$ cat src/rtl/aes_uart_ctrl_if.sv
// Handshake and datapath bundle between the UART-facing controller and its
// surroundings (UART RX/TX plus the combinational encipher block).
interface aes_uart_ctrl_if;
    logic         rx_valid;
    logic [7:0]   rx_data;
    logic         tx_ready;
    logic         tx_valid;
    logic [7:0]   tx_data;
    logic [127:0] key_text;
    logic [127:0] plain_text;
    logic [127:0] ct_in;
    logic         busy;
    logic         key_loaded;
    logic         done;
    logic         overrun;

    modport slave (
        input  rx_valid, rx_data, tx_ready, ct_in,
        output tx_valid, tx_data, key_text, plain_text, busy, key_loaded, done, overrun
    );

    modport master (
        output rx_valid, rx_data, tx_ready, ct_in,
        input  tx_valid, tx_data, key_text, plain_text, busy, key_loaded, done, overrun
    );
endinterface

$ cat src/rtl/aes_uart_ctrl.sv
// Byte-serial sequencer around a combinational AES-128 core: parses K/P commands
// from UART RX, holds key/plaintext for a settling window, streams ciphertext out.
module aes_uart_ctrl #(
    parameter int         ENC_WAIT_CYCLES = 2,
    parameter logic [7:0] CMD_KEY         = 8'h4B,
    parameter logic [7:0] CMD_PT          = 8'h50
) (
    input  logic          clk,
    input  logic          rst,
    aes_uart_ctrl_if.slave bus
);

    typedef enum logic [2:0] {IDLE, RX_KEY, RX_PT, WAIT, TX} state_t;

    localparam logic [3:0] WAIT_LAST = 4'(ENC_WAIT_CYCLES - 1);

    state_t       state, state_nxt;
    logic [3:0]   byte_cnt;
    logic [3:0]   wait_cnt;
    logic [127:0] key_reg, pt_reg, ct_reg;
    logic         key_loaded_r, done_r, overrun_r;

    always_ff @(posedge clk or posedge rst) begin
        if (rst) state <= IDLE;
        else     state <= state_nxt;
    end

    always_comb begin
        state_nxt = state;
        case (state)
            IDLE: begin
                if (bus.rx_valid && bus.rx_data == CMD_KEY)     state_nxt = RX_KEY;
                else if (bus.rx_valid && bus.rx_data == CMD_PT) state_nxt = RX_PT;
            end
            RX_KEY: if (bus.rx_valid && byte_cnt == 4'd15) state_nxt = IDLE;
            RX_PT:  if (bus.rx_valid && byte_cnt == 4'd15) state_nxt = WAIT;
            WAIT:   if (wait_cnt == WAIT_LAST)             state_nxt = TX;
            TX:     if (bus.tx_ready && byte_cnt == 4'd15) state_nxt = IDLE;
            default: state_nxt = IDLE;
        endcase
    end

    // tx_valid/busy decode only the state register, so neither sees tx_ready.
    always_comb begin
        bus.busy     = (state != IDLE);
        bus.tx_valid = (state == TX);
    end

    always_ff @(posedge clk or posedge rst) begin
        if (rst) begin
            byte_cnt     <= '0;
            wait_cnt     <= '0;
            key_reg      <= '0;
            pt_reg       <= '0;
            ct_reg       <= '0;
            key_loaded_r <= 1'b0;
            done_r       <= 1'b0;
            overrun_r    <= 1'b0;
        end else begin
            done_r    <= 1'b0;
            overrun_r <= 1'b0;
            case (state)
                RX_KEY: if (bus.rx_valid) begin
                    key_reg  <= {key_reg[119:0], bus.rx_data};
                    byte_cnt <= byte_cnt + 4'd1;
                    if (byte_cnt == 4'd15) key_loaded_r <= 1'b1;
                end
                RX_PT: if (bus.rx_valid) begin
                    pt_reg   <= {pt_reg[119:0], bus.rx_data};
                    byte_cnt <= byte_cnt + 4'd1;
                end
                WAIT: begin
                    overrun_r <= bus.rx_valid;
                    if (wait_cnt == WAIT_LAST) begin
                        ct_reg   <= bus.ct_in;
                        wait_cnt <= '0;
                    end else begin
                        wait_cnt <= wait_cnt + 4'd1;
                    end
                end
                TX: begin
                    overrun_r <= bus.rx_valid;
                    // byte_cnt wraps to 0 on the 16th handshake, ready for the next block
                    if (bus.tx_ready) begin
                        ct_reg   <= {ct_reg[119:0], 8'h00};
                        byte_cnt <= byte_cnt + 4'd1;
                        if (byte_cnt == 4'd15) done_r <= 1'b1;
                    end
                end
                default: begin
                    byte_cnt <= '0;
                    wait_cnt <= '0;
                end
            endcase
        end
    end

    assign bus.tx_data    = ct_reg[127:120];
    assign bus.key_text   = key_reg;
    assign bus.plain_text = pt_reg;
    assign bus.key_loaded = key_loaded_r;
    assign bus.done       = done_r;
    assign bus.overrun    = overrun_r;

endmodule

$ cat src/flat_wrapper.sv
// flat-port wrapper written by rule: the top's interface ports become plain ports
module aes_uart_ctrl_flat 
#(
    parameter int         ENC_WAIT_CYCLES = 2,
    parameter logic [7:0] CMD_KEY         = 8'h4B,
    parameter logic [7:0] CMD_PT          = 8'h50
)
  (clk, rst, bus_rx_valid, bus_rx_data, bus_tx_ready, bus_ct_in, bus_tx_valid, bus_tx_data, bus_key_text, bus_plain_text, bus_busy, bus_key_loaded, bus_done, bus_overrun);
  aes_uart_ctrl_if bus_i ();
  input  logic clk;
  input  logic rst;
  input wire logic [$bits(bus_i.rx_valid)-1:0] bus_rx_valid;
  input wire logic [$bits(bus_i.rx_data)-1:0] bus_rx_data;
  input wire logic [$bits(bus_i.tx_ready)-1:0] bus_tx_ready;
  input wire logic [$bits(bus_i.ct_in)-1:0] bus_ct_in;
  output wire logic [$bits(bus_i.tx_valid)-1:0] bus_tx_valid;
  output wire logic [$bits(bus_i.tx_data)-1:0] bus_tx_data;
  output wire logic [$bits(bus_i.key_text)-1:0] bus_key_text;
  output wire logic [$bits(bus_i.plain_text)-1:0] bus_plain_text;
  output wire logic [$bits(bus_i.busy)-1:0] bus_busy;
  output wire logic [$bits(bus_i.key_loaded)-1:0] bus_key_loaded;
  output wire logic [$bits(bus_i.done)-1:0] bus_done;
  output wire logic [$bits(bus_i.overrun)-1:0] bus_overrun;
  assign bus_i.rx_valid = bus_rx_valid;
  assign bus_i.rx_data = bus_rx_data;
  assign bus_i.tx_ready = bus_tx_ready;
  assign bus_i.ct_in = bus_ct_in;
  assign bus_tx_valid = bus_i.tx_valid;
  assign bus_tx_data = bus_i.tx_data;
  assign bus_key_text = bus_i.key_text;
  assign bus_plain_text = bus_i.plain_text;
  assign bus_busy = bus_i.busy;
  assign bus_key_loaded = bus_i.key_loaded;
  assign bus_done = bus_i.done;
  assign bus_overrun = bus_i.overrun;
  aes_uart_ctrl #(.ENC_WAIT_CYCLES(ENC_WAIT_CYCLES), .CMD_KEY(CMD_KEY), .CMD_PT(CMD_PT)) u_core (.clk(clk), .rst(rst), .bus(bus_i));
endmodule
$ cat config.mk
export PLATFORM = ihp-sg13g2
export DESIGN_NAME = aes_uart_ctrl_flat
export DESIGN_NICKNAME = d
export VERILOG_FILES = /design/src/rtl/aes_uart_ctrl_if.sv /design/src/rtl/aes_uart_ctrl.sv /design/src/flat_wrapper.sv
export SDC_FILE = /design/constraint.sdc
export NUM_CORES = 1
export LEC_CHECK = 0
export BUFFER_PORTS_ARGS = -buffer_cell sg13g2_buf_1
export CORE_MARGIN = 22
export CORE_UTILIZATION = 49
export CTS_CLUSTER_SIZE = 8
export DETAILED_ROUTE_END_ITERATION = 16
export GPL_TIMING_DRIVEN = 0
export PLACE_DENSITY_LB_ADDON = 0.08
export SYNTH_ARGS = -nofsm -noshare
export SYNTH_HDL_FRONTEND = slang
export SYNTH_SLANG_ARGS = --single-unit
$ cat constraint.sdc
create_clock -name clk -period 7.65 [get_ports clk]
set_clock_uncertainty 0.1 [all_clocks]
set_input_delay 0.3825 -clock clk [delete_from_list [all_inputs] [get_ports clk]]
set_output_delay 0.3825 -clock clk [all_outputs]
set_load 0.05 [all_outputs]
$ cat ihp-sg13g2_excerpts/config.mk
# Some lines of ihp-sg13g2/config.mk
# A value set with ?= is a default, which the design's own settings replace.
export DONT_USE_CELLS += \
sg13g2_lgcp_1 \
sg13g2_sighold \
sg13g2_slgcp_1 \
sg13g2_dfrbp_2
export MIN_ROUTING_LAYER    ?= Metal2
export MAX_ROUTING_LAYER    ?= Metal5
$ cat ihp-sg13g2_excerpts/tech.lef
# Some lines of ihp-sg13g2/lef/sg13g2_tech.lef
LAYER Metal1
  TYPE ROUTING ;
  DIRECTION HORIZONTAL ;
  PITCH 0.42 ;
  WIDTH 0.16 ;
END Metal1
LAYER Metal2
  TYPE ROUTING ;
  DIRECTION VERTICAL ;
  PITCH 0.48 ;
  WIDTH 0.20 ;
END Metal2
LAYER Metal3
  TYPE ROUTING ;
  DIRECTION HORIZONTAL ;
  PITCH 0.42 ;
  WIDTH 0.20 ;
END Metal3
LAYER Metal4
  TYPE ROUTING ;
  DIRECTION VERTICAL ;
  PITCH 0.48 ;
  WIDTH 0.20 ;
END Metal4
LAYER Metal5
  TYPE ROUTING ;
  DIRECTION HORIZONTAL ;
  PITCH 0.42 ;
  WIDTH 0.20 ;
END Metal5
# Some lines of ihp-sg13g2/lef/sg13g2_stdcell.lef
SITE CoreSite
  CLASS CORE ;
  SIZE 0.48 BY 3.78 ;
END CoreSite
$ cat ihp-sg13g2_excerpts/setRC.tcl
# Some lines of ihp-sg13g2/setRC.tcl
# kohm/um and pF/um, for estimates until the routed wires are extracted.
set_layer_rc -layer Metal2 -resistance 2.53519E-03 -capacitance 1.69121E-04
set_layer_rc -layer Metal3 -resistance 1.54329E-03 -capacitance 1.82832E-04
set_layer_rc -layer Metal4 -resistance 6.31424E-04 -capacitance 1.66454E-04
set_layer_rc -layer Metal5 -resistance 6.84051E-04 -capacitance 8.57431E-05
set_wire_rc -signal -resistance 2.07259E-03 -capacitance 1.73072E-04
set_wire_rc -clock -resistance 2.48603E-03 -capacitance 1.44812E-04
$ cat ihp-sg13g2_excerpts/cells.lib
/* Parts of the Liberty data used for synthesis and timing (excerpt, values as in the source).
   Cells: for some kinds of gate, the type with the most total area after synthesis (run 1). It also
   covers part of the worst setup path after layout (run 1). Delay tables are given for some arcs of
   that path, cut to the rows and columns near its slews and loads. Where several tables fit an
   arc's edges, the slowest sets its delay; tables that set no delay on this path are left out.
   Further tables are examples, with their first few index points only. Everything else is left out.
   */
/* ihp-sg13g2/lib/sg13g2_stdcell_typ_1p20V_25C.lib */
library (sg13g2_stdcell_typ_1p20V_25C) {
  delay_model : table_lookup;
  capacitive_load_unit (1,pf);
  leakage_power_unit : "1pW";
  time_unit : "1ns";
  voltage_unit : "1V";
  nom_temperature : 25;
  nom_voltage : 1.2;
  operating_conditions (sg13g2_stdcell_typ_1p20V_25C) {
    process : 1;
    temperature : 25;
    voltage : 1.2;
  }
  power_lut_template (POWER_7x7ds1) {
    variable_1 : input_transition_time;
    variable_2 : total_output_net_capacitance;
  }
  lu_table_template (TIMING_DELAY_7x7ds1) {
    variable_1 : input_net_transition;
    variable_2 : total_output_net_capacitance;
  }
  power_lut_template (passive_POWER_7x1ds1) {
    variable_1 : input_transition_time;
  }
  cell (sg13g2_a21o_2) {
    area : 14.5152;
    pin (X) {
      direction : "output";
      function : "((A1*A2)+B1)";
      max_capacitance : 0.6;
      timing () {
        related_pin : "B1";
        timing_sense : positive_unate;
        timing_type : combinational;
        when : "(A1 * !A2)";
        cell_rise (TIMING_DELAY_7x7ds1) {
          index_1 ("0.0186, 0.0966, 0.174");
          index_2 ("0.001, 0.0468");
          values ( \
            "0.0559497, 0.12724", \
            "0.0929691, 0.166065", \
            "0.116477, 0.192599" \
          );
        }
      }
    }
    pin (A1) {
      direction : "input";
      capacitance : 0.00289873;
      rise_capacitance : 0.00286464;
      fall_capacitance : 0.00293283;
    }
    pin (A2) {
      direction : "input";
      capacitance : 0.00289238;
      rise_capacitance : 0.00291945;
      fall_capacitance : 0.00286531;
    }
    pin (B1) {
      direction : "input";
      capacitance : 0.00274853;
      rise_capacitance : 0.00279527;
      fall_capacitance : 0.00270179;
    }
  }
  cell (sg13g2_buf_1) {
    area : 7.2576;
    pin (X) {
      direction : "output";
      function : "A";
      max_capacitance : 0.3;
      timing () {
        related_pin : "A";
        timing_sense : positive_unate;
        timing_type : combinational;
        cell_rise (TIMING_DELAY_7x7ds1) {
          index_1 ("0.0186, 0.0966");
          index_2 ("0.0234, 0.039, 0.0648, 0.108, 0.18");
          values ( \
            "0.115315, 0.158891, 0.230819, 0.350969, 0.551218", \
            "0.149228, 0.192875, 0.26469, 0.385024, 0.585176" \
          );
        }
      }
    }
    pin (A) {
      direction : "input";
      capacitance : 0.00226339;
      rise_capacitance : 0.00229273;
      fall_capacitance : 0.00223405;
    }
  }
  cell (sg13g2_buf_16) {
    area : 45.36;
    cell_leakage_power : 1385.39;
    pin (X) {
      direction : "output";
      function : "A";
      max_capacitance : 4.8;
    }
    pin (A) {
      direction : "input";
      capacitance : 0.0170499;
      rise_capacitance : 0.0173358;
      fall_capacitance : 0.016764;
    }
  }
  cell (sg13g2_buf_8) {
    area : 23.5872;
    pin (X) {
      direction : "output";
      function : "A";
      max_capacitance : 2.4;
      timing () {
        related_pin : "A";
        timing_sense : positive_unate;
        timing_type : combinational;
        cell_rise (TIMING_DELAY_7x7ds1) {
          index_1 ("0.0186, 0.0966, 0.174");
          index_2 ("0.001, 0.1872");
          values ( \
            "0.0558704, 0.128711", \
            "0.0936785, 0.167695", \
            "0.118276, 0.194256" \
          );
        }
      }
    }
    pin (A) {
      direction : "input";
      capacitance : 0.00856578;
      rise_capacitance : 0.00870885;
      fall_capacitance : 0.00842272;
    }
  }
  cell (sg13g2_dfrbpq_1) {
    area : 48.9888;
    cell_leakage_power : 510.516;
    pin (Q) {
      direction : "output";
      function : "IQ";
      max_capacitance : 0.3;
      timing () {
        related_pin : "CLK";
        timing_sense : non_unate;
        timing_type : rising_edge;
        cell_rise (TIMING_DELAY_7x7ds1) {
          index_1 ("0.0186, 0.0966");
          index_2 ("0.001, 0.0234");
          values ( \
            "0.156312, 0.221556", \
            "0.193883, 0.259702" \
          );
        }
      }
    }
    pin (CLK) {
      direction : "input";
      capacitance : 0.00276968;
      rise_capacitance : 0.00296935;
      fall_capacitance : 0.00253673;
      internal_power () {
        rise_power (passive_POWER_7x1ds1) {
          index_1 ("0.0186, 0.0966, 0.174");
          values ( \
            "0.0110468, 0.0106605, 0.0106869" \
          );
        }
      }
    }
    pin (D) {
      direction : "input";
      capacitance : 0.00141962;
      rise_capacitance : 0.00140953;
      fall_capacitance : 0.00142972;
    }
    pin (RESET_B) {
      direction : "input";
      capacitance : 0.00508666;
      rise_capacitance : 0.00509659;
      fall_capacitance : 0.00507838;
    }
    ff (IQ,IQN) {
      clear : "RESET_B'";
      clocked_on : "CLK";
      next_state : "D";
    }
  }
  cell (sg13g2_mux2_1) {
    area : 18.144;
    cell_leakage_power : 246.339;
    pin (X) {
      direction : "output";
      function : "(!S*A0)+(S*A1)";
      max_capacitance : 0.3;
      timing () {
        related_pin : "S";
        timing_sense : negative_unate;
        timing_type : combinational;
        when : "(A0 * !A1)";
        cell_fall (TIMING_DELAY_7x7ds1) {
          index_1 ("0.174, 0.3294");
          index_2 ("0.001, 0.0234, 0.039");
          values ( \
            "0.193266, 0.259153, 0.295551", \
            "0.223782, 0.289763, 0.326061" \
          );
        }
      }
      internal_power () {
        related_pin : "S";
        rise_power (POWER_7x7ds1) {
          index_1 ("0.0186, 0.0966");
          index_2 ("0.001, 0.0234, 0.039");
          values ( \
            "0.00907677, 0.00945737, 0.00948487", \
            "0.00898543, 0.00934673, 0.00940513" \
          );
        }
      }
    }
    pin (A0) {
      direction : "input";
      capacitance : 0.00278055;
      rise_capacitance : 0.00282301;
      fall_capacitance : 0.00273808;
    }
    pin (A1) {
      direction : "input";
      capacitance : 0.00288461;
      rise_capacitance : 0.0029269;
      fall_capacitance : 0.00284232;
    }
    pin (S) {
      direction : "input";
      capacitance : 0.00505031;
      rise_capacitance : 0.00509659;
      fall_capacitance : 0.00500403;
    }
  }
  cell (sg13g2_nand3_1) {
    area : 9.072;
    cell_leakage_power : 87.1848;
    pin (Y) {
      direction : "output";
      function : "!(A*B*C)";
      max_capacitance : 0.3;
    }
    pin (A) {
      direction : "input";
      capacitance : 0.00287977;
      rise_capacitance : 0.00291574;
      fall_capacitance : 0.0028438;
    }
    pin (B) {
      direction : "input";
      capacitance : 0.00300949;
      rise_capacitance : 0.00311491;
      fall_capacitance : 0.00290407;
    }
    pin (C) {
      direction : "input";
      capacitance : 0.00297917;
      rise_capacitance : 0.00310025;
      fall_capacitance : 0.00285809;
    }
  }
  cell (sg13g2_nand3b_1) {
    area : 12.7008;
    pin (Y) {
      direction : "output";
      function : "!(!A_N*B*C)";
      max_capacitance : 0.3;
      timing () {
        related_pin : "C";
        timing_sense : negative_unate;
        timing_type : combinational;
        cell_fall (TIMING_DELAY_7x7ds1) {
          index_1 ("0.0186, 0.0966, 0.174");
          index_2 ("0.001, 0.0234, 0.039");
          values ( \
            "0.0602347, 0.196311, 0.289526", \
            "0.0852217, 0.226951, 0.320666", \
            "0.10193, 0.253028, 0.347963" \
          );
        }
      }
    }
    pin (A_N) {
      direction : "input";
      capacitance : 0.00222256;
      rise_capacitance : 0.00225252;
      fall_capacitance : 0.00219259;
    }
    pin (B) {
      direction : "input";
      capacitance : 0.00297309;
      rise_capacitance : 0.00307879;
      fall_capacitance : 0.00286738;
    }
    pin (C) {
      direction : "input";
      capacitance : 0.00298984;
      rise_capacitance : 0.00311115;
      fall_capacitance : 0.00286853;
    }
  }
  cell (sg13g2_nor4_2) {
    area : 21.7728;
    pin (Y) {
      direction : "output";
      function : "!(A+B+C+D)";
      max_capacitance : 0.6;
      timing () {
        related_pin : "D";
        timing_sense : negative_unate;
        timing_type : combinational;
        cell_rise (TIMING_DELAY_7x7ds1) {
          index_1 ("0.0186, 0.0966");
          index_2 ("0.001, 0.0468, 0.078");
          values ( \
            "0.0622659, 0.339914, 0.524625", \
            "0.0865372, 0.365531, 0.550956" \
          );
        }
      }
    }
    pin (A) {
      direction : "input";
      capacitance : 0.00575888;
      rise_capacitance : 0.00569235;
      fall_capacitance : 0.0058254;
    }
    pin (B) {
      direction : "input";
      capacitance : 0.00571716;
      rise_capacitance : 0.00569981;
      fall_capacitance : 0.0057345;
    }
    pin (C) {
      direction : "input";
      capacitance : 0.00567206;
      rise_capacitance : 0.00570015;
      fall_capacitance : 0.00564397;
    }
    pin (D) {
      direction : "input";
      capacitance : 0.00553397;
      rise_capacitance : 0.00571868;
      fall_capacitance : 0.00534926;
    }
  }
}
Cells and area after synthesis (run 1), for the excerpt's cell types
Instances and area: dfrbpq_1 (number 398, area 19497.5 µm²); mux2_1 (number 497, area 9017.6 µm²); buf_16 (number 13, area 589.7 µm²); nand3_1 (number 21, area 190.5 µm²); buf_1 (number 24, area 174.2 µm²); buf_8 (number 5, area 117.9 µm²); nand3b_1 (number 2, area 25.4 µm²); nor4_2 (number 1, area 21.8 µm²); a21o_2 (number 1, area 14.5 µm²); types not in the excerpt (22) (number 132, area 1266.4 µm²); total (number 1094, area 30915.5 µm²).

Slew, load and delay along the final worst setup path (run 1)
Loads are pin plus wire capacitance. Wire resistance can move a delay away from a plain table lookup.

Path kind: register to register. Launch clock arrival: 0.3366 ns.

Arc by arc: dfrbpq_1 (pins CLK to Q, edge in and out rise to rise, wire delay to the input 0.0000 ns, input transition 0.0270 ns, output load 0.0098 pF, cell delay 0.1860 ns); buf_8 (pins A to X, edge in and out rise to rise, wire delay to the input 0.0001 ns, input transition 0.0492 ns, output load 0.0297 pF, cell delay 0.0819 ns); nand3b_1 (pins C to Y, edge in and out rise to fall, wire delay to the input 0.0006 ns, input transition 0.0288 ns, output load 0.0054 pF, cell delay 0.0900 ns); buf_4 (pins A to X, edge in and out fall to fall, wire delay to the input 0.0000 ns, input transition 0.0698 ns, output load 0.0245 pF, cell delay 0.1034 ns); nor4_2 (pins D to Y, edge in and out fall to rise, wire delay to the input 0.0003 ns, input transition 0.0338 ns, output load 0.0109 pF, cell delay 0.1273 ns); buf_8 (pins A to X, edge in and out rise to rise, wire delay to the input 0.0001 ns, input transition 0.1503 ns, output load 0.0173 pF, cell delay 0.1173 ns); a21o_2 (pins B1 to X, edge in and out rise to rise, wire delay to the input 0.0002 ns, input transition 0.0283 ns, output load 0.0095 pF, cell delay 0.0738 ns); buf_8 (pins A to X, edge in and out rise to rise, wire delay to the input 0.0001 ns, input transition 0.0373 ns, output load 0.0425 pF, cell delay 0.0811 ns); buf_16 (pins A to X, edge in and out rise to rise, wire delay to the input 0.0002 ns, input transition 0.0339 ns, output load 0.0612 pF, cell delay 0.0743 ns); buf_1 (pins A to X, edge in and out rise to rise, wire delay to the input 0.0007 ns, input transition 0.0287 ns, output load 0.1687 pF, cell delay 0.5212 ns); buf_16 (pins A to X, edge in and out rise to rise, wire delay to the input 0.0068 ns, input transition 0.6852 ns, output load 0.0260 pF, cell delay 0.2132 ns); buf_1 (pins A to X, edge in and out rise to rise, wire delay to the input 0.0007 ns, input transition 0.0488 ns, output load 0.0620 pF, cell delay 0.2356 ns); mux2_1 (pins S to X, edge in and out rise to fall, wire delay to the input 0.0011 ns, input transition 0.2565 ns, output load 0.0031 pF, cell delay 0.2156 ns).

Arrival: 2.4680 ns. Data required time: 7.7739 ns. Setup slack: 5.3059 ns.

==> results.json, run 1 <==
{
  "netlist_instances": 1094,
  "hold_viol": 0,
  "grt_antenna_before_repair": 0,
  "cts_inserted_buffers": 59,
  "gp_congestion": 0.548,
  "cts_resized": 0,
  "ctsHoldBuffers": 0,
  "ir_drop_v": 0.00190,
  "pre_cts_slack_ns": 5.30,
  "period_needed_ns": 2.34,
  "die_x_um": 295,
  "drt_iter0_markers": 475,
  "grt_use_metal3": 0.157,
  "layout-drive-gt1-share": 0.0759,
  "vias": 10400,
  "arrival_ns": 2.47,
  "firstDrtPassIters": 4,
  "cts_tree": "done",
  "fin_nets": 1834,
  "timing.rr.end": "u_core.ct_reg[89]$_DFFE_PP0P_",
  "p_leak_nw": 1860,
  "insertion_delay_ns": 0.34,
  "grt_pass1_wl_mm": 93.8,
  "endpoint_kind": "register",
  "start_util": 0.494,
  "r2r_start": "u_core.state[0]$_DFFE_PP0P_",
  "timing.reg2reg.setup_slack_ns": 5.31,
  "drv_fanout": 0,
  "row_count": 66,
  "ff2ff_path_depth": 12,
  "use_metal2": 0.233,
  "fmax_mhz": 427,
  "hold_class": "in -> reg",
  "worstMarginPinSlew_ns": 0.685,
  "numPortBuffers": 407,
  "coreArea_um2": 62600,
  "critPathLaunchType": "register",
  "relSlewSlack": 0.727,
  "viasPerCell": 6.12,
  "die_area_um2": 87100,
  "power_density_nw_per_um2": 136,
  "syn_nets": 1234,
  "busiest_layer": "Metal2",
  "cts_max_path_buffers": 3,
  "crit_end": "u_core.ct_reg[89]$_DFFE_PP0P_",
  "setup_ws_ns": 5.31,
  "grt_usage": 0.0958,
  "maxCapViolCount": 0,
  "fin_area_um2": 37600,
  "place_area_um2": 34800,
  "seq_area_frac_synth": 0.631,
  "antenna_cells": 0,
  "wl_per_cell_um": 38.5,
  "drc": 0,
  "ys_ff_latch": 398,
  "wl_mm": 65.3,
  "setup_viol": 0,
  "areaGrowthSynthToFinish_pct": 21.6,
  "ant_nets": 0,
  "synth_area_um2": 30900,
  "overflow": 0,
  "synth.distinct_cells": 31,
  "synth_warnings": 1,
  "cp_data_required_time_ns": 7.77,
  "setup_tns_ns": 0,
  "final.period_utilization": 0.306,
  "yosys_most_used_dff": "dfrbpq_1",
  "path_class": "reg -> reg",
  "rsz0062_at_grt": "no",
  "grt_use_metal4": 0.000849,
  "htree_num_levels": 3,
  "setup.worst_path.start": "u_core.state[0]$_DFFE_PP0P_",
  "io_pins": 409,
  "cts.sinks": 398,
  "grt_pass1_vias": 11500,
  "well_tap_count": 0,
  "postCtsSetupBuffers": 0,
  "grt_max_degree": 9,
  "cp_max_fo": 8,
  "fillers": 2975,
  "place_hpwl_mm": 52.7,
  "cts-root-buf": "buf_8",
  "outcome": "finished clean",
  "syn_avg_cell_area_um2": 28.3,
  "die_y_um": 295,
  "drv_slew": 0,
  "path_clk_slew_ns": 0.03
}
how the worst min path moves through the flow:
stage	from	to	slack (ns)	cells past startpoint
floorplan	u_core.ct_reg[0]$_DFFE_PP0P_	u_core.ct_reg[0]$_DFFE_PP0P_	0.18	2
global placement	u_core.bus.key_loaded$_DFFE_PP0P_	u_core.bus.key_loaded$_DFFE_PP0P_	0.17	1
detailed placement	u_core.bus.key_loaded$_DFFE_PP0P_	u_core.bus.key_loaded$_DFFE_PP0P_	0.18	1
CTS	bus_ct_in[1]	u_core.ct_reg[1]$_DFFE_PP0P_	0.07	3
global route	bus_ct_in[1]	u_core.ct_reg[1]$_DFFE_PP0P_	0.06	3
finish	bus_ct_in[1]	u_core.ct_reg[1]$_DFFE_PP0P_	0.11	3
cell usage after synthesis (2+ instances only):
cell      instances  share of area
buf_2            24         0.0070
and2_1            2        0.00059
mux2_1          497           0.29
nand2_1           9         0.0021
a21oi_1           6         0.0018
a22oi_1           2        0.00070
xor2_1            2        0.00094
nor3_1            2        0.00059
o21ai_1          14         0.0041
buf_4            16         0.0075
a21o_1            8         0.0033
nor2_1            8         0.0019
dfrbpq_1        398           0.63
inv_1            18         0.0032
nand3_1          21         0.0062
nand3b_1          2        0.00082
nand2b_1          3        0.00088
nor2b_1           4         0.0012
buf_16           13          0.019
nand4_1           5         0.0018
buf_8             5         0.0038
nor4_1            3         0.0011
buf_1            24         0.0056
layer usage:
| layer | wire (um) | vias to the layer above |
|---|---|---|
| Metal1 | - | 5422 |
| Metal2 | 34300 | 4907 |
| Metal3 | 30100 | 62 |
| Metal4 | 1020 | 0 |
| Metal5 | 0 | - |
through the flow:
step | power [mW] | hold slack, ns | utilization | cells
after global placement | 3.47 | 0.172 | 0.541 | 1501
after CTS | 5.14 | 0.0687 | 0.600 | 1699
after floorplan | 3.31 | 0.176 | - | 1094
after global routing | 5.24 | 0.0604 | 0.600 | 1699
final | 5.12 | 0.112 | 0.600 | 1699
after detailed placement | 3.40 | 0.180 | 0.556 | 1633
layout make-up:
type | count | area, um2 | area share
plain buffers | 82 | 1330 | 0.0354
clock buffers | 65 | 2750 | 0.0732
clock inverters | 1 | 7.26 | 0.000193
inverters | 19 | 105 | 0.00280
multi-input cells | 595 | 9980 | 0.266
flip-flops and latches | 398 | 19500 | 0.519
repair buffers | 539 | 3910 | 0.104
placed cells by master (no fill, tap or decap), types with 5 or more instances in the layout:
| master | n |
|---|---|
| dfrbpq_1 | 398 |
| mux2_1 | 497 |
| buf_4 | 16 |
| o21ai_1 | 14 |
| inv_1 | 18 |
| buf_2 | 24 |
| buf_16 | 69 |
| nor2_1 | 8 |
| a21oi_1 | 6 |
| nand3_1 | 21 |
| nand4_1 | 5 |
| buf_1 | 563 |
| nand2_1 | 9 |
| buf_8 | 14 |
| a21o_1 | 8 |
where the power goes:
group          total (mW)  switching [mW]  internal [mW]
clock                1.75           0.609           1.14
combinational       0.393           0.263          0.130
sequential           2.98          0.0452           2.93
total                5.12           0.918           4.20
worst max-delay path: stages, from the launching register on:
cell      delay, ns
dfrbpq_1       0.19
buf_8          0.08
nand3b_1       0.09
buf_4          0.10
nor4_2         0.13
buf_8          0.12
a21o_2         0.07
buf_8          0.08
buf_16         0.07
buf_1          0.52
buf_16         0.21
buf_1          0.24
mux2_1         0.22
logic make-up (layout without fill, tap and decap cells):
family	count (synthesis)	after routing	synth area share
multiplexers	497	497	0.292
XOR/XNOR	2	2	0.000939
AO/OA/AOI/OAI	32	32	0.0108
AND/OR/NAND/NOR	64	64	0.0194
buffers and inverters	101	706	0.0465
flip-flops	398	398	0.631
(Power assumes the default switching activity.)
==> inputs of run 2 (changes only) <==
clock period = 2 ns   (was 7.65 ns; I/O delays follow)
==> run 2 against run 1 <==
Effect of this change: register-to-register slack got worse by 5.2 ns; largest power group unchanged; cell area increased by 6.0%; combinational power increased to 4.3 times the previous value; highest routed layer is now Metal5; global-route usage increased by 0.32 points.
==> results.json, run 2 (synthesis results as in run 1) <==
{
  "outcome": "finished clean",
  "die_x_um": 295,
  "die_y_um": 295,
  "rsz0062_at_grt": "no",
  "setup.worst_path.start": "u_core.state[1]$_DFFE_PP0P_",
  "cts-root-buf": "buf_8",
  "setup_viol": 0,
  "maxCapViolCount": 0,
  "start_util": 0.494,
  "period_needed_ns": 1.92,
  "hold_class": "in -> reg",
  "fmax_mhz": 520,
  "antenna_cells": 0,
  "wl_per_cell_um": 36.7,
  "crit_path_top_delay_cell": "buf_1",
  "layout_commonest_cell": "buf_1",
  "worstMarginPinSlew_ns": 0.297,
  "drv_slew": 0,
  "cp_max_fo": 8,
  "die_area_um2": 87100,
  "path_cells": "buf_8 > nand3b_1 > buf_4 > nor4_2 > buf_8 > a21o_2 > buf_8 > buf_16 > buf_4 > buf_16 > buf_1 > mux2_1",
  "areaGrowthSynthToFinish_pct": 28.9,
  "dp.cells": 1630,
  "grt_pass1_wl_mm": 96.9,
  "fin_nets": 1968,
  "path_class": "reg -> reg",
  "overflow": 0,
  "numPortBuffers": 407,
  "grt_max_degree": 9,
  "ir_drop_v": 0.00951,
  "multi_input_area_um2": 9980,
  "wl_metal2_mm": 36.0,
  "r2r_start": "u_core.state[1]$_DFFE_PP0P_",
  "ant_nets": 0,
  "crit_path_max_incr_delay_ns": 0.23,
  "hp-start": "bus_ct_in[118]",
  "firstDrtPassIters": 4,
  "path_clk_slew_ns": 0.03,
  "p_leak_nw": 1770,
  "drv_fanout": 0,
  "htree_num_levels": 3,
  "insertion_delay_ns": 0.34,
  "final.period_utilization": 0.961,
  "cp_data_required_time_ns": 2.11,
  "cts_max_path_buffers": 3,
  "finalPower_mw": 19.8,
  "arrival_ns": 2.03,
  "grt_pass1_vias": 12100,
  "setup_tns_ns": 0,
  "cts_tree": "done",
  "cts.sinks": 398,
  "grt_usage": 0.0990,
  "grt_antenna_before_repair": 0,
  "well_tap_count": 0,
  "cts_inserted_buffers": 59,
  "vias": 11000,
  "power_density_nw_per_um2": 496,
  "critPathLaunchType": "register",
  "routed-wl-metal4_um": 878,
  "gp_congestion": 0.542,
  "cpMostUsedCell": "buf_8",
  "io_pins": 409,
  "row_count": 66,
  "wl_mm": 67.3,
  "endpoint_kind": "register",
  "fin_cells": 1833,
  "place_hpwl_mm": 52.7,
  "seq_area_um2": 19500,
  "hold_viol": 0,
  "drt_iter0_markers": 448,
  "drc": 0,
  "fillers": 2812,
  "relSlewSlack": 0.881,
  "final_cell_mix": "543 x buf_1, 497 x mux2_1, 398 x dfrbpq_1",
  "wl_metal3_mm": 30.4,
  "viasPerCell": 5.98,
  "layout-drive-gt1-share": 0.0802,
  "coreArea_um2": 62600
}
==> run 2: changes by cell type in the layout (fill, tap and decap cells not counted) <==
| cell | before | now |
|---|---|---|
| buf_2 | 24 | 40 |
| buf_1 | 563 | 543 |
| dlygate4sd3_1 | 0 | 137 |
| inv_1 | 18 | 17 |
| buf_4 | 16 | 17 |
| inv_8 | 0 | 1 |
==> run 2: what timing repair did <==
item                                    4_1_cts  5_1_grt
resized for setup                             5       13
endpoints found under the setup margin      111       82
hold endpoints to repair                    147        1
hold buffers                                136        1
setup buffers                                 0        0
==> run 2: final cells by class <==
| cell class | count | share of cell area |
|---|---|---|
| Buffer | 82 | 0.0334 |
| Multi-Input combinational cell | 595 | 0.250 |
| Clock inverter | 1 | 0.000182 |
| Clock buffer | 65 | 0.0691 |
| Sequential cell | 398 | 0.489 |
| Timing Repair Buffer | 673 | 0.155 |
| Inverter | 19 | 0.00296 |
==> run 2: worst paths after layout <==
path / end / slack (ns) / depth (start not counted)
worst max-delay path: u_core.ct_reg[32]$_DFFE_PP0P_ / 0.08 / 12
worst min-delay path: u_core.ct_reg[118]$_DFFE_PP0P_ / 0.03 / 3
worst max register to register: u_core.ct_reg[32]$_DFFE_PP0P_ / 0.08 / 12
worst min register to register: u_core.bus.key_loaded$_DFFE_PP0P_ / 0.18 / 1
max in group asynchronous: u_core.bus.key_text[115]$_DFFE_PP0P_ / 0.78 / 7
min in group asynchronous: u_core.bus.key_text[95]$_DFFE_PP0P_ / 0.44 / 5
==> run 2: worst max-delay path: cells and delay by family (launching register included) <==
kind,cells,cell delay (ns)
AND/OR/NAND/NOR,2,0.21
buffers and inverters,8,0.99
multiplexers,1,0.22
flip-flops,1,0.19
AO/OA/AOI/OAI,1,0.07
==> run 2: where the power goes <==
group          switching, mW  internal [mW]
logic                   1.04          0.641
clock network           2.32           4.37
registers              0.179           11.2
total                   3.54           16.2
==> run 2: routing by layer <==
layer / GRT usage / part of all wire
Metal5: 0 / 0.00045
Metal4: 0.000499 / 0.013
Metal3: 0.158 / 0.45
Metal2: 0.246 / 0.54
==> run 2: per-stage QoR <==
| stage | instance area (um2) | util | hold WS [ns] | setup WS, ns |
|---|---|---|---|---|
| 3_3_place_gp | 33900 | 0.541 | 0.162 | 0.0568 |
| 2_1_floorplan | 30900 | - | 0.0934 | 0.653 |
| 5_1_grt | 39900 | 0.636 | 0.0233 | 0.00144 |
| 4_1_cts | 39800 | 0.636 | 0.00249 | 0.0237 |
| 6_report | 39900 | 0.636 | 0.0322 | 0.0786 |
| 3_5_place_dp | 34800 | 0.556 | 0.166 | -0.337 |
==> inputs of run 3 (changes only) <==
BUFFER_PORTS_ARGS = -buffer_cell sg13g2_buf_4   (was -buffer_cell sg13g2_buf_1)
==> run 3 against run 2 <==
Effect of this change: sequential share of layout area is 3.4 points lower; final cell count up 0.22%; combinational power increased by 18%; power increased by 1.7%; first-iteration DRC count up 13%; sequential power is essentially flat; routed wire length is 3.2% higher; hold slack got worse by 0.0019 ns; worst setup slack got worse by 0.0015 ns; critical path depth is the same; largest cell class unchanged; highest routed layer is now Metal4.
==> results.json, run 3 (synthesis results as in run 1) <==
{
  "outcome": "finished clean",
  "start_util": 0.494,
  "fin_util": 0.684,
  "vias": 11000,
  "fin_nets": 1972,
  "die_y_um": 295,
  "wl_mm": 69.5,
  "overflow": 0,
  "die_area_um2": 87100,
  "drt_iter0_markers": 504,
  "hold_class": "in -> reg",
  "rsz0062_at_grt": "no",
  "die_x_um": 295,
  "path_clk_slew_ns": 0.03,
  "switching_share": 0.178,
  "internal_power_mw": 16.5,
  "path_class": "reg -> reg",
  "routed-wl-metal4_um": 540,
  "pwr-share-clk": 0.333,
  "cts_tree": "done",
  "fmax_mhz": 520,
  "p_switching_mw": 3.58,
  "pre_cts_slack_ns": -0.329,
  "cts_inserted_buffers": 59,
  "wl_per_cell_um": 37.8,
  "row_count": 66,
  "htree_num_levels": 3,
  "firstDrtPassIters": 4,
  "io_pins": 409,
  "viasPerCell": 5.99,
  "grt_antenna_before_repair": 0,
  "timing.reg2reg.setup_slack_ns": 0.08,
  "wl_metal2_mm": 38.1,
  "cp_data_required_time_ns": 2.12,
  "combPwrFrac": 0.099,
  "setup_viol": 0,
  "postCtsSetupBuffers": 0,
  "final.period_utilization": 0.961,
  "coreArea_um2": 62600,
  "antenna_cells": 0,
  "dp.cells": 1633,
  "period_needed_ns": 1.92,
  "maxCapViolCount": 0,
  "drv_slew": 0,
  "insertion_delay_ns": 0.34,
  "grt_usage": 0.102,
  "hold_viol": 0,
  "cts-root-buf": "buf_8",
  "wl_metal3_mm": 30.8,
  "layout-drive-gt1-share": 0.302,
  "fillers": 2622,
  "grt_pass1_vias": 12200,
  "p_seq_frac": 0.568,
  "worstMarginPinSlew_ns": 0.297,
  "arrival_ns": 2.04,
  "hold_slack_ns": 0.0304,
  "drc": 0,
  "drv_fanout": 0,
  "power_density_nw_per_um2": 469,
  "p_leak_nw": 1680,
  "cts.sinks": 398,
  "layout_commonest_cell": "mux2_1",
  "grt_pass1_wl_mm": 100,
  "place_hpwl_mm": 54.4,
  "relSlewSlack": 0.881,
  "ant_nets": 0,
  "endpoint_kind": "register",
  "final_cell_mix": "497 x mux2_1, 424 x buf_4, 398 x dfrbpq_1",
  "areaGrowthSynthToFinish_pct": 38.6,
  "setup_ws_ns": 0.0771,
  "ir_drop_v": 0.0102,
  "seq_area_um2": 19500,
  "grt_max_degree": 9,
  "multi_input_area_um2": 9980,
  "critPathLaunchType": "register",
  "fin_cells": 1837,
  "well_tap_count": 0,
  "cts_max_path_buffers": 3,
  "cp_max_fo": 8,
  "gp_congestion": 0.541,
  "numPortBuffers": 407
}
[run 3: cell types whose count changed in the layout (fill, tap and decap cells not counted), sizes merged]
| cell | delta |
|---|---|
| buf | +3 |
| dlygate4sd3 | +1 |
[run 3: layout make-up]
cell class                      instances  share of cell area
Sequential cell                       398               0.455
Clock inverter                          1            0.000169
Buffer                                 82              0.0311
Multi-Input combinational cell        595               0.233
Clock buffer                           65              0.0642
Timing Repair Buffer                  677               0.214
Inverter                               19             0.00275
[run 3: through the flow]
stage | area [um2] | TNS [ns] | power [mW]
floorplan | 30900 | 0 | 12.5
CTS | 42800 | 0 | 20.2
global route | 42800 | 0 | 20.5
finish | 42800 | 0 | 20.1
detailed placement | 37800 | -20.50 | 13.3
global placement | 36800 | 0 | 13.3
[run 3: worst paths after layout]
check / from / cells past startpoint / endpoint
setup reg to reg: u_core.state[1]$_DFFE_PP0P_ / 12 / u_core.ct_reg[19]$_DFFE_PP0P_
hold reg to reg: u_core.bus.key_loaded$_DFFE_PP0P_ / 1 / u_core.bus.key_loaded$_DFFE_PP0P_
max in group asynchronous: rst / 6 / u_core.bus.key_text[70]$_DFFE_PP0P_
hold / removal: bus_ct_in[118] / 3 / u_core.ct_reg[118]$_DFFE_PP0P_
min in group asynchronous: rst / 4 / u_core.bus.plain_text[22]$_DFFE_PP0P_
setup / recovery: u_core.state[1]$_DFFE_PP0P_ / 12 / u_core.ct_reg[19]$_DFFE_PP0P_
[run 3: power groups by stage]
stage | registers [mW] | logic [mW] | clock network [mW]
floorplan | 11.9 | 0.513 | 0
CTS | 11.4 | 2.01 | 6.73
global route | 11.4 | 2.08 | 7.00
detailed placement | 11.5 | 1.83 | 0
global placement | 11.5 | 1.76 | 0
finish | 11.4 | 1.99 | 6.70
[run 3: critical path, cell delays in order (launching register included)]
cell,delay (ns)
dfrbpq_1,0.19
buf_8,0.08
nand3b_1,0.08
buf_4,0.10
nor4_2,0.13
buf_8,0.12
a21o_2,0.08
buf_8,0.08
buf_16,0.07
buf_4,0.20
buf_16,0.12
buf_1,0.23
mux2_1,0.22
[run 3: metal layers]
metal   track usage  part of all wire  vias up
Metal5            0                 0        -
Metal4            0            0.0078        0
Metal3        0.160              0.44       87
Metal2        0.258              0.55     5206
Metal1            -                 -     5711
[run 3: repair_timing]
action,4_1_cts,5_1_grt
endpoints found under the setup margin,98,83
resized for setup,5,14
hold endpoints to repair,147,0
hold buffers,138,0
